--- src/rtl/iiitb_gc.sv ---
// iiitb_gc: synchronous Gray-code counter.
// A binary count register is advanced on enabled edges and its Gray image
// is loaded into a separate output register on the same edge.
// The output therefore comes straight from flops, and it never lags the binary count.

// One Gray output bit. It is the XOR of a binary bit and the bit above it.
module iiitb_gc_bit (
    input  logic b_hi,
    input  logic b_lo,
    output logic g
);
    // Gray bit i = bin[i+1] ^ bin[i]; the top bit sees a constant 0 above it
    always_comb g = b_hi ^ b_lo;
endmodule

module iiitb_gc #(
    parameter int WIDTH = 8
) (
    input  logic             clk,
    input  logic             enable,
    input  logic             reset,
    output logic [WIDTH-1:0] gray_count
);
    logic [WIDTH-1:0] bin;
    logic [WIDTH-1:0] bin_next;
    logic [WIDTH:0]   bin_ext;
    logic [WIDTH-1:0] gray_next;

    // Next binary value; it wraps naturally modulo 2^WIDTH
    always_comb begin
        bin_next = bin + WIDTH'(1);
        bin_ext  = {1'b0, bin_next};
    end

    // The Gray image of the next count is built one bit per cell
    for (genvar i = 0; i < WIDTH; i++) begin : g_bit
        iiitb_gc_bit u_bit (
            .b_hi (bin_ext[i+1]),
            .b_lo (bin_ext[i]),
            .g    (gray_next[i])
        );
    end

    // Both registers move together, so gray_count == bin ^ (bin >> 1) after every edge
    always_ff @(posedge clk) begin
        if (!reset) begin
            bin        <= '0;
            gray_count <= '0;
        end else if (enable) begin
            bin        <= bin_next;
            gray_count <= gray_next;
        end
    end
endmodule

--- config.mk ---
export PLATFORM = ihp-sg13g2
export DESIGN_NAME = iiitb_gc
export DESIGN_NICKNAME = d
export VERILOG_FILES = /design/src/rtl/iiitb_gc.sv
export SDC_FILE = /design/constraint.sdc
export NUM_CORES = 1
export LEC_CHECK = 0
export ABC_AREA = 1
export BUFFER_PORTS_ARGS = -buffer_cell sg13g2_buf_2
export CAP_MARGIN = 20
export CORE_MARGIN = 20
export CORE_UTILIZATION = 30
export CTS_CLUSTER_SIZE = 6
export DETAILED_ROUTE_END_ITERATION = 10
export PLACE_DENSITY = 0.55
export SKIP_CTS_REPAIR_TIMING = 1
export SYNTH_ARGS = -nofsm -noshare
export SYNTH_HDL_FRONTEND = slang
export SYNTH_SLANG_ARGS = --single-unit
--- constraint.sdc ---
create_clock -name clk -period 1.3 [get_ports clk]
set_input_delay 0.065 -clock clk [delete_from_list [all_inputs] [get_ports clk]]
set_output_delay 0.065 -clock clk [all_outputs]
set_load 0.005 [all_outputs]
==> impl_results.md, run 1 <==
* CTS max path bufs at 2
* CTS tree: built
* PortBufs at 10
* Core area at approximately 4300 sq um
* DR pass1 iterations at 2
* Initial antenna violation count at 0
* CP Launch Type: flip-flop
* CP arrival at between 1 and 1.5 ns
* WL/cell at roughly 18 um
* RSZ-0062 raised after global routing: no
* Relative max-transition margin at 0.946
* Metal2 Routed Length at roughly 1100 um
* Required @ worst endpoint at 1.38 ns
* Via count at approximately 610
* WL final at approximately 2100 um
* First-pass GRT wire length at 3720 um
* Seq/Total Area, Yosys at 0.527
* Final clock skew at around 0.005 ns
* Yosys warnings at 1
* Synth Register Bits at 15
* Final setup fails at 0
* Top cell type's share of synthesized area at 0.527
* Hold Vio Cnt, Final at 0
* Antenna Cells at 0
* Synth area leader: dfrbpq_1
* Worst Hold Path Cells at 3
* Critical path endpoint category: flip-flop
* Library cells used by synthesis at 19
* Final HPWL DP at between 1500 and 2000 um
* Hold Path Class: input port to flip-flop
* Die area at ~12000 sq um
* Initial Util at 0.321
* Global Route Usage Sum at 0.0289
* Clk sinks at 15
* Syn_area_per_cell at roughly 16 sq um
* Util after Layout at 0.371
* GRT overflow at 0
* Most area-consuming cells after synthesis: dfrbpq_1 53%, nand2_1 6.8%, a21oi_1 6.5%
* PwrDens at roughly 550 nW/um^2
* Final ANT Viol Nets at 0
* Setup TNS at 0 ns
* Synthesized instance count at 90
* Die Y at approximately 110 um
* Ports at 11
* GPL Wtd Cong at 0.481
* Worst-path maximum fanout at 6
* Clk Tree Root Cell: buf_2
* Final Critical Period at 1.04 ns
* Fmax at 959 MHz
* # DRC at 0
* Post-Syn Area at roughly 1400 sq um
* Status: finished, final reports clean
* # nets final at around 120
* Max_cap viols at 0
* Clk slew on worst S/H paths at about 0.050 ns
* Syn-to-layout area delta at 15.7%
* Routed wl Metal3 at 992 um
* Number of global-route vias before repair at 640
* Die Wd at about 110 um
* Proportion of layout cells with a drive suffix above 1 at 0.193
* 1st-iter DRT viols at 16
* Critical path class: flip-flop to flip-flop
* Number of CTS-inserted buffers at 5
* Fillcell total at 300
* Vias per cell at approximately 5.2
* Tap cells at 0
* Total Power at between 0.8 and 0.9 mW
* Worst Reg-to-Reg Cells at 7
* Maximum vdd drop at between 0.003 and 0.004 V
* Leak at 173 nW
* Core Rows at 17
* Fin. max-slew vios at 0
* Worst skew pair latency at between 0.15 and 0.2 ns
* H-Tree Depth at 2
* Fin crit share at 0.802
* Pin count of the biggest net entering global routing at 9
* Max-fanout violation count at 0
* DR WL Metal4 at 0 um
* Worst-Margin Slew at around 0.14 ns
## cells in the mapped netlist, drive strengths merged
master	number
inv	14
xnor2	4
a21oi	10
dfrbpq	15
nand3	3
nand2	16
buf	4
tiehi	1
a221oi	2
nor3	6
nor2b	1
o21ai	7
nor2	7
## kinds of logic after synthesis
kind of cell    after synthesis  share of synthesized area
compound gates               19                      0.131
xor+xnor                      4                     0.0416
buf+inv                      18                     0.0923
flops                        15                      0.527
other cells                   1                    0.00520
simple gates                 33                      0.203
## worst max-delay path, stage by stage, from the launching register on
cell,delay (ns)
dfrbpq_1,0.24
nand2_2,0.09
nor3_2,0.10
nand3_1,0.15
nor2_2,0.13
nand2_2,0.08
nand2_2,0.04
nor2b_2,0.09
## cell usage in the layout, fill, tap and decap left out, types with 2 or more instances in the layout
cell type,n
dfrbpq_1,15
tiehi,15
buf_2,15
inv_1,13
nand2_1,13
a21oi_1,10
o21ai_1,7
nor2_1,6
nor3_1,5
xnor2_1,4
nand3_1,3
nand2_2,3
buf_1,3
a221oi_1,2
## worst paths after layout
kind	startpoint	to	slack [ns]
hold / removal	reset	bin[6]	0.07
setup / recovery	bin[0]	gray_count[7]	0.26
setup reg to reg	bin[0]	gray_count[7]	0.26
hold reg to reg	gray_count[0]	gray_count[0]	0.32
## layout make-up
type / instances / area [sq um] / area share
flip-flops and latches: 15 / 735 / 0.455
tie cells: 15 / 109 / 0.0674
clock buffers: 5 / 45.4 / 0.0281
clock inverters: 1 / 5.44 / 0.00337
inverters: 14 / 83.5 / 0.0517
multi-input cells: 56 / 524 / 0.325
repair buffers: 13 / 112 / 0.0697
## where the power goes
| group | internal [mW] | switching [mW] |
|---|---|---|
| clock network | 0.0783 | 0.109 |
| registers | 0.641 | 0.00726 |
| logic | 0.0188 | 0.0279 |
## sequential cells by signal (all words and copies together) (netlist names)
| name | flops |
|---|---|
| gray_count | 8 |
| bin | 7 |
## stage by stage
stage / hold slack [ns] / cells / worst slack [ns] / area, sq um
after floorplan: 0.198 / 104 / 0.382 / 1500
after global placement: 0.277 / 113 / 0.329 / 1560
after detailed placement: 0.276 / 113 / 0.279 / 1560
after CTS: 0.0732 / 119 / 0.258 / 1610
after global routing: 0.0665 / 119 / 0.159 / 1610
final: 0.0710 / 119 / 0.258 / 1610
## routing by layer
metal	share of wire	vias to the layer above	GRT usage
Metal5	0	-	0
Metal4	0	0	0
Metal3	0.47	0	0.0438
Metal2	0.53	272	0.0761
Metal1	-	341	-
No activity file was read; power rests on OpenSTA's default activity.
==> inputs of run 2 (changes only) <==
--- a/config.mk
+++ b/config.mk
@@ -12,7 +12,7 @@
 export CORE_UTILIZATION = 30
 export CTS_CLUSTER_SIZE = 6
 export DETAILED_ROUTE_END_ITERATION = 10
-export PLACE_DENSITY = 0.55
+export PLACE_DENSITY = 0.57
 export SKIP_CTS_REPAIR_TIMING = 1
 export SYNTH_ARGS = -nofsm -noshare
 export SYNTH_HDL_FRONTEND = slang
==> constraint.sdc (replaced) <==
create_clock -name clk -period 0.9 [get_ports clk]
set_input_delay 0.045 -clock clk [delete_from_list [all_inputs] [get_ports clk]]
set_output_delay 0.045 -clock clk [all_outputs]
set_load 0.005 [all_outputs]
==> impl_results.md, run 2 (synthesis results as in run 1) <==
* CP arrival at 0.96 ns (-0.16 ns)
* Worst skew pair latency at 0.19 ns (about the same)
* Worst-Margin Slew at 0.135 ns (-0.00205 ns)
* Maximum vdd drop at 0.00400 V (+11%)
* CP Launch Type: flip-flop
* Buffers & Inverters on Critical Path at 0 (unchanged)
* Largest registers: gray_count x8, bin x7
* Status: finished, final reports clean
* Max-fanout violation count at 0 (unchanged)
* Die area at 11700 sq um (unchanged)
* Via count at 631 (+2.9%)
* Critical path's largest stage delay at 0.20 ns (-0.04 ns)
* Worst-path maximum fanout at 4 (-2)
* Critical path class: flip-flop to flip-flop
* Max_cap viols at 0 (unchanged)
* # nets final at 132 (+7.3%)
* Fin. max-slew vios at 0 (unchanged)
* Clock power share at 0.227 (+0.014)
* Clk sinks at 15 (unchanged)
* First-pass GRT wire length at 3920 um (+5.6%)
* Vias per cell at 4.85 (-5.8%)
* Combinational power share at 0.058 (+0.005)
* Flop pwr share at 0.715 (-0.019)
* WL/cell at 16.8 um (-5.5%)
* Leak at 167 nW (-3.5%)
* Ports at 11 (unchanged)
* Final Critical Period at 0.890 ns (-0.153 ns)
* Switch share at 0.163 (-0.000794)
* Core area at 4350 sq um (unchanged)
* Tap cells at 0 (unchanged)
* Max stage delay cell, worst path: dfrbpq_2
* GPL Wtd Cong at 0.500 (+4.0%)
* Most common cell after layout, fill and taps aside: buf_2
* WL final at 2190 um (+3.3%)
* # DRC at 0 (unchanged)
* DR pass1 iterations at 4 (+2)
* Die Wd at 108 um (unchanged)
* PortBufs at 10 (unchanged)
* Initial Util at 0.321 (unchanged)
* Final setup fails at 0 (unchanged)
* Util after Layout at 0.395 (+0.0234)
* Delay-heaviest family, CP: simple AND/OR/NAND/NOR gates
* Place WS at -0.00901 ns (-0.288 ns)
* Final clock skew at 0.00793 ns (+0.00281 ns)
* CTS max path bufs at 2 (unchanged)
* Net Sw Power at 0.213 mW (+48%)
* Syn-to-layout area delta at 23.0%
* Post-Place Cell Area at 1620 sq um (+3.8%)
* Routed wl Metal3 at 1080 um (+8.4%)
* Clk Tree Root Cell: buf_2
* Core Rows at 17 (unchanged)
* RSZ-0062 raised after global routing: yes
* DR WL Metal4 at 13 um (+13 um)
* Hold Vio Cnt, Final at 0 (unchanged)
* GRT overflow at 0 (unchanged)
* Fmax at 1120 MHz (+17%)
* Final ANT Viol Nets at 0 (unchanged)
* H-Tree Depth at 2 (unchanged)
* Antenna Cells at 0 (unchanged)
* Global Route Usage Sum at 0.0306 (+0.00173)
* Max reg flops at 8 (unchanged)
* Number of global-route vias before repair at 706 (+10%)
* Most frequent cells in the layout: 16 x buf_2, 15 x tiehi, 13 x dfrbpq_1, 13 x buf_1, 12 x inv_1
* Proportion of layout cells with a drive suffix above 1 at 0.231 (+0.0375)
* Reg with most FFs: gray_count
* Fin crit share at 0.989 (+0.187)
* Final Cell Area at 1720 sq um (+6.3%)
* Fillcell total at 301 (+0.33%)
* Die Y at 108 um (unchanged)
* Critical path endpoint category: flip-flop
* Initial antenna violation count at 0 (unchanged)
* Worst setup margin at 0.0101 ns (-0.247 ns)
* CTS tree: built
* Required @ worst endpoint at 0.97 ns (-0.41 ns)
* PwrDens at 763 nW/um^2 (+40%)
* CP Cell Sequence: nand2_2 -> nor3_2 -> nand3_1 -> nor2_2 -> nand2_2 -> nand2_2 -> nor2b_2
* Number of CTS-inserted buffers at 5 (unchanged)
* Final HPWL DP at 1670 um (+2.9%)
* Relative max-transition margin at 0.946 (about the same)
* Metal2 Routed Length at 1100 um (-2.5%)
* Clk slew on worst S/H paths at 0.05 ns (about the same)
* P_int at 1.10 mW (+49%)
* Most used cell along the critical path: nand2_2
* Hold Path Class: input port to flip-flop
* 1st-iter DRT viols at 24 (+8)
* Pin count of the biggest net entering global routing at 8 (-1)
## run 2: cell count changes in the layout (fill, tap and decap cells not counted), sizes merged
cell,previous run,this run
buf,18,29
## run 2: area by class of cell
class | instances | area (sq um) | share of cell area
multi-input combinational | 56 | 539 | 0.314
inverter | 14 | 85.3 | 0.0497
timing repair buffer | 22 | 180 | 0.105
clock inverter | 1 | 5.44 | 0.00317
tie | 15 | 109 | 0.0634
sequential | 15 | 738 | 0.430
clock buffer | 7 | 59.9 | 0.0349
## run 2: metal layers
layer   part of all wire  global-route usage
Metal5                 0                   0
Metal3              0.49              0.0576
Metal4            0.0059                   0
Metal2              0.50              0.0655
## run 2: path summary, 6_finish.rpt
path,end,start,slack (ns),cells after the start
min,bin[6],reset,0.06,3
max,gray_count[7],bin[1],0.01,7
max reg2reg,gray_count[7],bin[1],0.01,7
min reg2reg,gray_count[0],gray_count[0],0.31,2
## run 2: power by group through the flow
stage          logic (mW)  clock network, mW  registers, mW
4_1_cts            0.0757              0.312          0.935
3_5_place_dp       0.0753                  0          0.949
6_report           0.0762              0.297          0.937
3_3_place_gp       0.0743                  0          0.948
5_1_grt            0.0895              0.354          0.935
2_1_floorplan      0.0457                  0          0.950
## run 2: worst reg2reg max path: stages (launching register included)
cell	delay, ns
dfrbpq_2	0.20
nand2_2	0.06
nor3_2	0.08
nand3_1	0.12
nor2_2	0.12
nand2_2	0.07
nand2_2	0.03
nor2b_2	0.09
## run 2: stage by stage
stage | setup TNS, ns | std cells | hold WS (ns) | power [mW]
floorplan | -0.0146 | 104 | 0.178 | 0.996
detailed placement | -0.0167 | 121 | 0.256 | 1.02
global placement | 0 | 121 | 0.256 | 1.02
finish | 0 | 130 | 0.0556 | 1.31
global route | -0.283 | 130 | 0.0530 | 1.38
CTS | -0.0723 | 129 | 0.0517 | 1.32
==> inputs of run 3 (changes only) <==
--- a/config.mk
+++ b/config.mk
@@ -8,11 +8,11 @@
 export ABC_AREA = 1
 export BUFFER_PORTS_ARGS = -buffer_cell sg13g2_buf_2
 export CAP_MARGIN = 20
-export CORE_MARGIN = 20
-export CORE_UTILIZATION = 30
+export CORE_AREA = 20 20 83 86
 export CTS_CLUSTER_SIZE = 6
 export DETAILED_ROUTE_END_ITERATION = 10
-export PLACE_DENSITY = 0.57
+export DIE_AREA = 0 0 103 106
+export PLACE_DENSITY = 0.65
 export SKIP_CTS_REPAIR_TIMING = 1
 export SYNTH_ARGS = -nofsm -noshare
 export SYNTH_HDL_FRONTEND = slang
==> impl_results.md, run 3 (synthesis results as in run 1) <==
* Cell count after placement at 122 (+0.83%)
* Initial antenna violation count at 0 (unchanged)
* Global Route Usage Sum at 0.0318 (+0.00115)
* # nets final at 137 (+3.8%)
* Syn-to-layout area delta at 25.2%
* Metal2 Routed Length at 1240 um (+13%)
* P_int at 1.10 mW (about the same)
* DR top layer: Metal4
* Final setup fails at 0 (unchanged)
* Max-fanout violation count at 0 (unchanged)
* First-pass GRT wire length at 3590 um (-8.6%)
* DR WL Metal4 at 16 um (+23%)
* Most used cell along the critical path: nand2_2
* Clk slew on worst S/H paths at 0.05 ns (about the same)
* GRT overflow at 0 (unchanged)
* Worst-path maximum fanout at 4 (unchanged)
* CP Launch Type: flip-flop
* Util after Layout at 0.463 (+0.0683)
* CTS tree: built
* RSZ-0062 raised after global routing: yes
* Core area at 3770 sq um (-13%)
* Switch share at 0.161 (-0.00186)
* Reg with most FFs: gray_count
* Required @ worst endpoint at 0.97 ns (about the same)
* CP Cell Sequence: nand2_2 -> nor3_2 -> nand3_1 -> nor2_2 -> nand2_2 -> nand2_2 -> nor2b_2
* Worst skew pair latency at 0.19 ns (about the same)
* Largest registers: gray_count x8, bin x7
* DR pass1 iterations at 4 (unchanged)
* Hold Vio Cnt, Final at 0 (unchanged)
* WL final at 2280 um (+4.2%)
* Hold Path Class: input port to flip-flop
* WL/cell at 16.9 um (+0.39%)
* Net Sw Power at 0.211 mW (-1.3%)
* GPL Wtd Cong at 0.476 (-4.8%)
* Critical path's largest stage delay at 0.20 ns (about the same)
* Final Cell Area at 1750 sq um (+1.8%)
* Proportion of layout cells with a drive suffix above 1 at 0.215 (-0.0160)
* Die Y at 106 um (-2.0%)
* Die Wd at 103 um (-4.8%)
* Via count at 641 (+1.6%)
* PortBufs at 10 (unchanged)
* Fmax at 1130 MHz (+0.61%)
* Delay-heaviest family, CP: simple AND/OR/NAND/NOR gates
* Clock power share at 0.225 (-0.002)
* Final Critical Period at 0.884 ns (-0.00541 ns)
* Max_cap viols at 0 (unchanged)
* Leak at 130 nW (-22%)
* # DRC at 0 (unchanged)
* Pin count of the biggest net entering global routing at 7 (-1)
* Fin crit share at 0.983 (-0.00601)
* Final HPWL DP at 1780 um (+6.3%)
* Max stage delay cell, worst path: dfrbpq_2
* Number of CTS-inserted buffers at 5 (unchanged)
* Fin. max-slew vios at 0 (unchanged)
* Clk sinks at 15 (unchanged)
* Most common cell after layout, fill and taps aside: buf_1
* Antenna Cells at 0 (unchanged)
* Critical path class: flip-flop to flip-flop
* Core Rows at 16 (-1)
* Routed wl Metal3 at 1020 um (-4.7%)
* Most frequent cells in the layout: 19 x buf_1, 15 x tiehi, 15 x buf_2, 13 x dfrbpq_1, 12 x inv_1
* Vias per cell at 4.75 (-2.2%)
* CP arrival at 0.96 ns (about the same)
* Maximum vdd drop at 0.00306 V (-23%)
* Final clock skew at 0.00652 ns (-0.00141 ns)
* Clk Tree Root Cell: buf_2
* Combinational power share at 0.059 (about the same)
* Initial Util at 0.370 (+0.0489)
* Flop pwr share at 0.716 (about the same)
* Ports at 11 (unchanged)
* Status: finished, final reports clean
* Post-Place Cell Area at 1630 sq um (+0.45%)
* Number of global-route vias before repair at 673 (-4.7%)
* Buffers & Inverters on Critical Path at 0 (unchanged)
* Worst-Margin Slew at 0.121 ns (-0.0132 ns)
* 1st-iter DRT viols at 40 (+67%)
* Relative max-transition margin at 0.952 (+0.00527)
* Tap cells at 0 (unchanged)
* Final ANT Viol Nets at 0 (unchanged)
* Fillcell total at 246 (-18%)
* Critical path endpoint category: flip-flop
* PwrDens at 749 nW/um^2 (-1.9%)
* Die area at 10900 sq um (-6.7%)
* Finished Layout Cells at 135 (+3.8%)
* Max reg flops at 8 (unchanged)
* H-Tree Depth at 2 (unchanged)
* CTS max path bufs at 2 (unchanged)
* Setup TNS at 0 ns (unchanged)
run 3: changes by cell type in the layout (fill, tap and decap cells not counted):
cell    before  now
buf_1       13   19
buf_2       16   15
nor2_1       6    5
nor2_2       1    2
nor3_1       4    5
nor3_2       2    1
run 3: stage by stage:
step | hold WS, ns | worst slack [ns] | power (mW)
5_1_grt | 0.0461 | -0.0758 | 1.37
3_3_place_gp | 0.257 | 0.0285 | 1.02
2_1_floorplan | 0.178 | -0.0146 | 0.996
3_5_place_dp | 0.255 | -0.000248 | 1.03
4_1_cts | 0.0582 | -0.0264 | 1.32
6_report | 0.0544 | 0.0155 | 1.31
run 3: metal layers:
| metal | track usage | up-vias |
|---|---|---|
| Metal1 | - | 370 |
| Metal2 | 0.0846 | 267 |
| Metal3 | 0.0481 | 4 |
| Metal4 | 0 | 0 |
| Metal5 | 0 | - |
run 3: worst paths after layout:
kind,from,to,slack (ns),depth (start not counted)
worst min-delay path,reset,gray_count[4],0.05,3
worst max register to register,bin[1],gray_count[7],0.02,7
worst min register to register,gray_count[0],gray_count[0],0.31,2
worst max-delay path,bin[1],gray_count[7],0.02,7
run 3: worst min-delay path, delay by kind of cell:
| family | cells | cell delay, ns |
|---|---|---|
| AO/OA/AOI/OAI | 2 | 0.08 |
| buffers and inverters | 1 | 0.09 |
run 3: power groups by stage:
stage | sequential, mW | combinational (mW) | clock [mW]
final | 0.936 | 0.0767 | 0.295
after global routing | 0.936 | 0.0880 | 0.344
after CTS | 0.935 | 0.0765 | 0.308
after detailed placement | 0.949 | 0.0762 | 0
after global placement | 0.948 | 0.0750 | 0
after floorplan | 0.950 | 0.0457 | 0
run 3: final cells by class:
cell class | count | area [sq um] | share of cell area
sequential | 15 | 738 | 0.423
tie | 15 | 109 | 0.0623
timing repair buffer | 27 | 214 | 0.123
clock inverter | 1 | 5.44 | 0.00312
inverter | 14 | 85.3 | 0.0488
multi-input combinational | 56 | 535 | 0.306
clock buffer | 7 | 59.9 | 0.0343
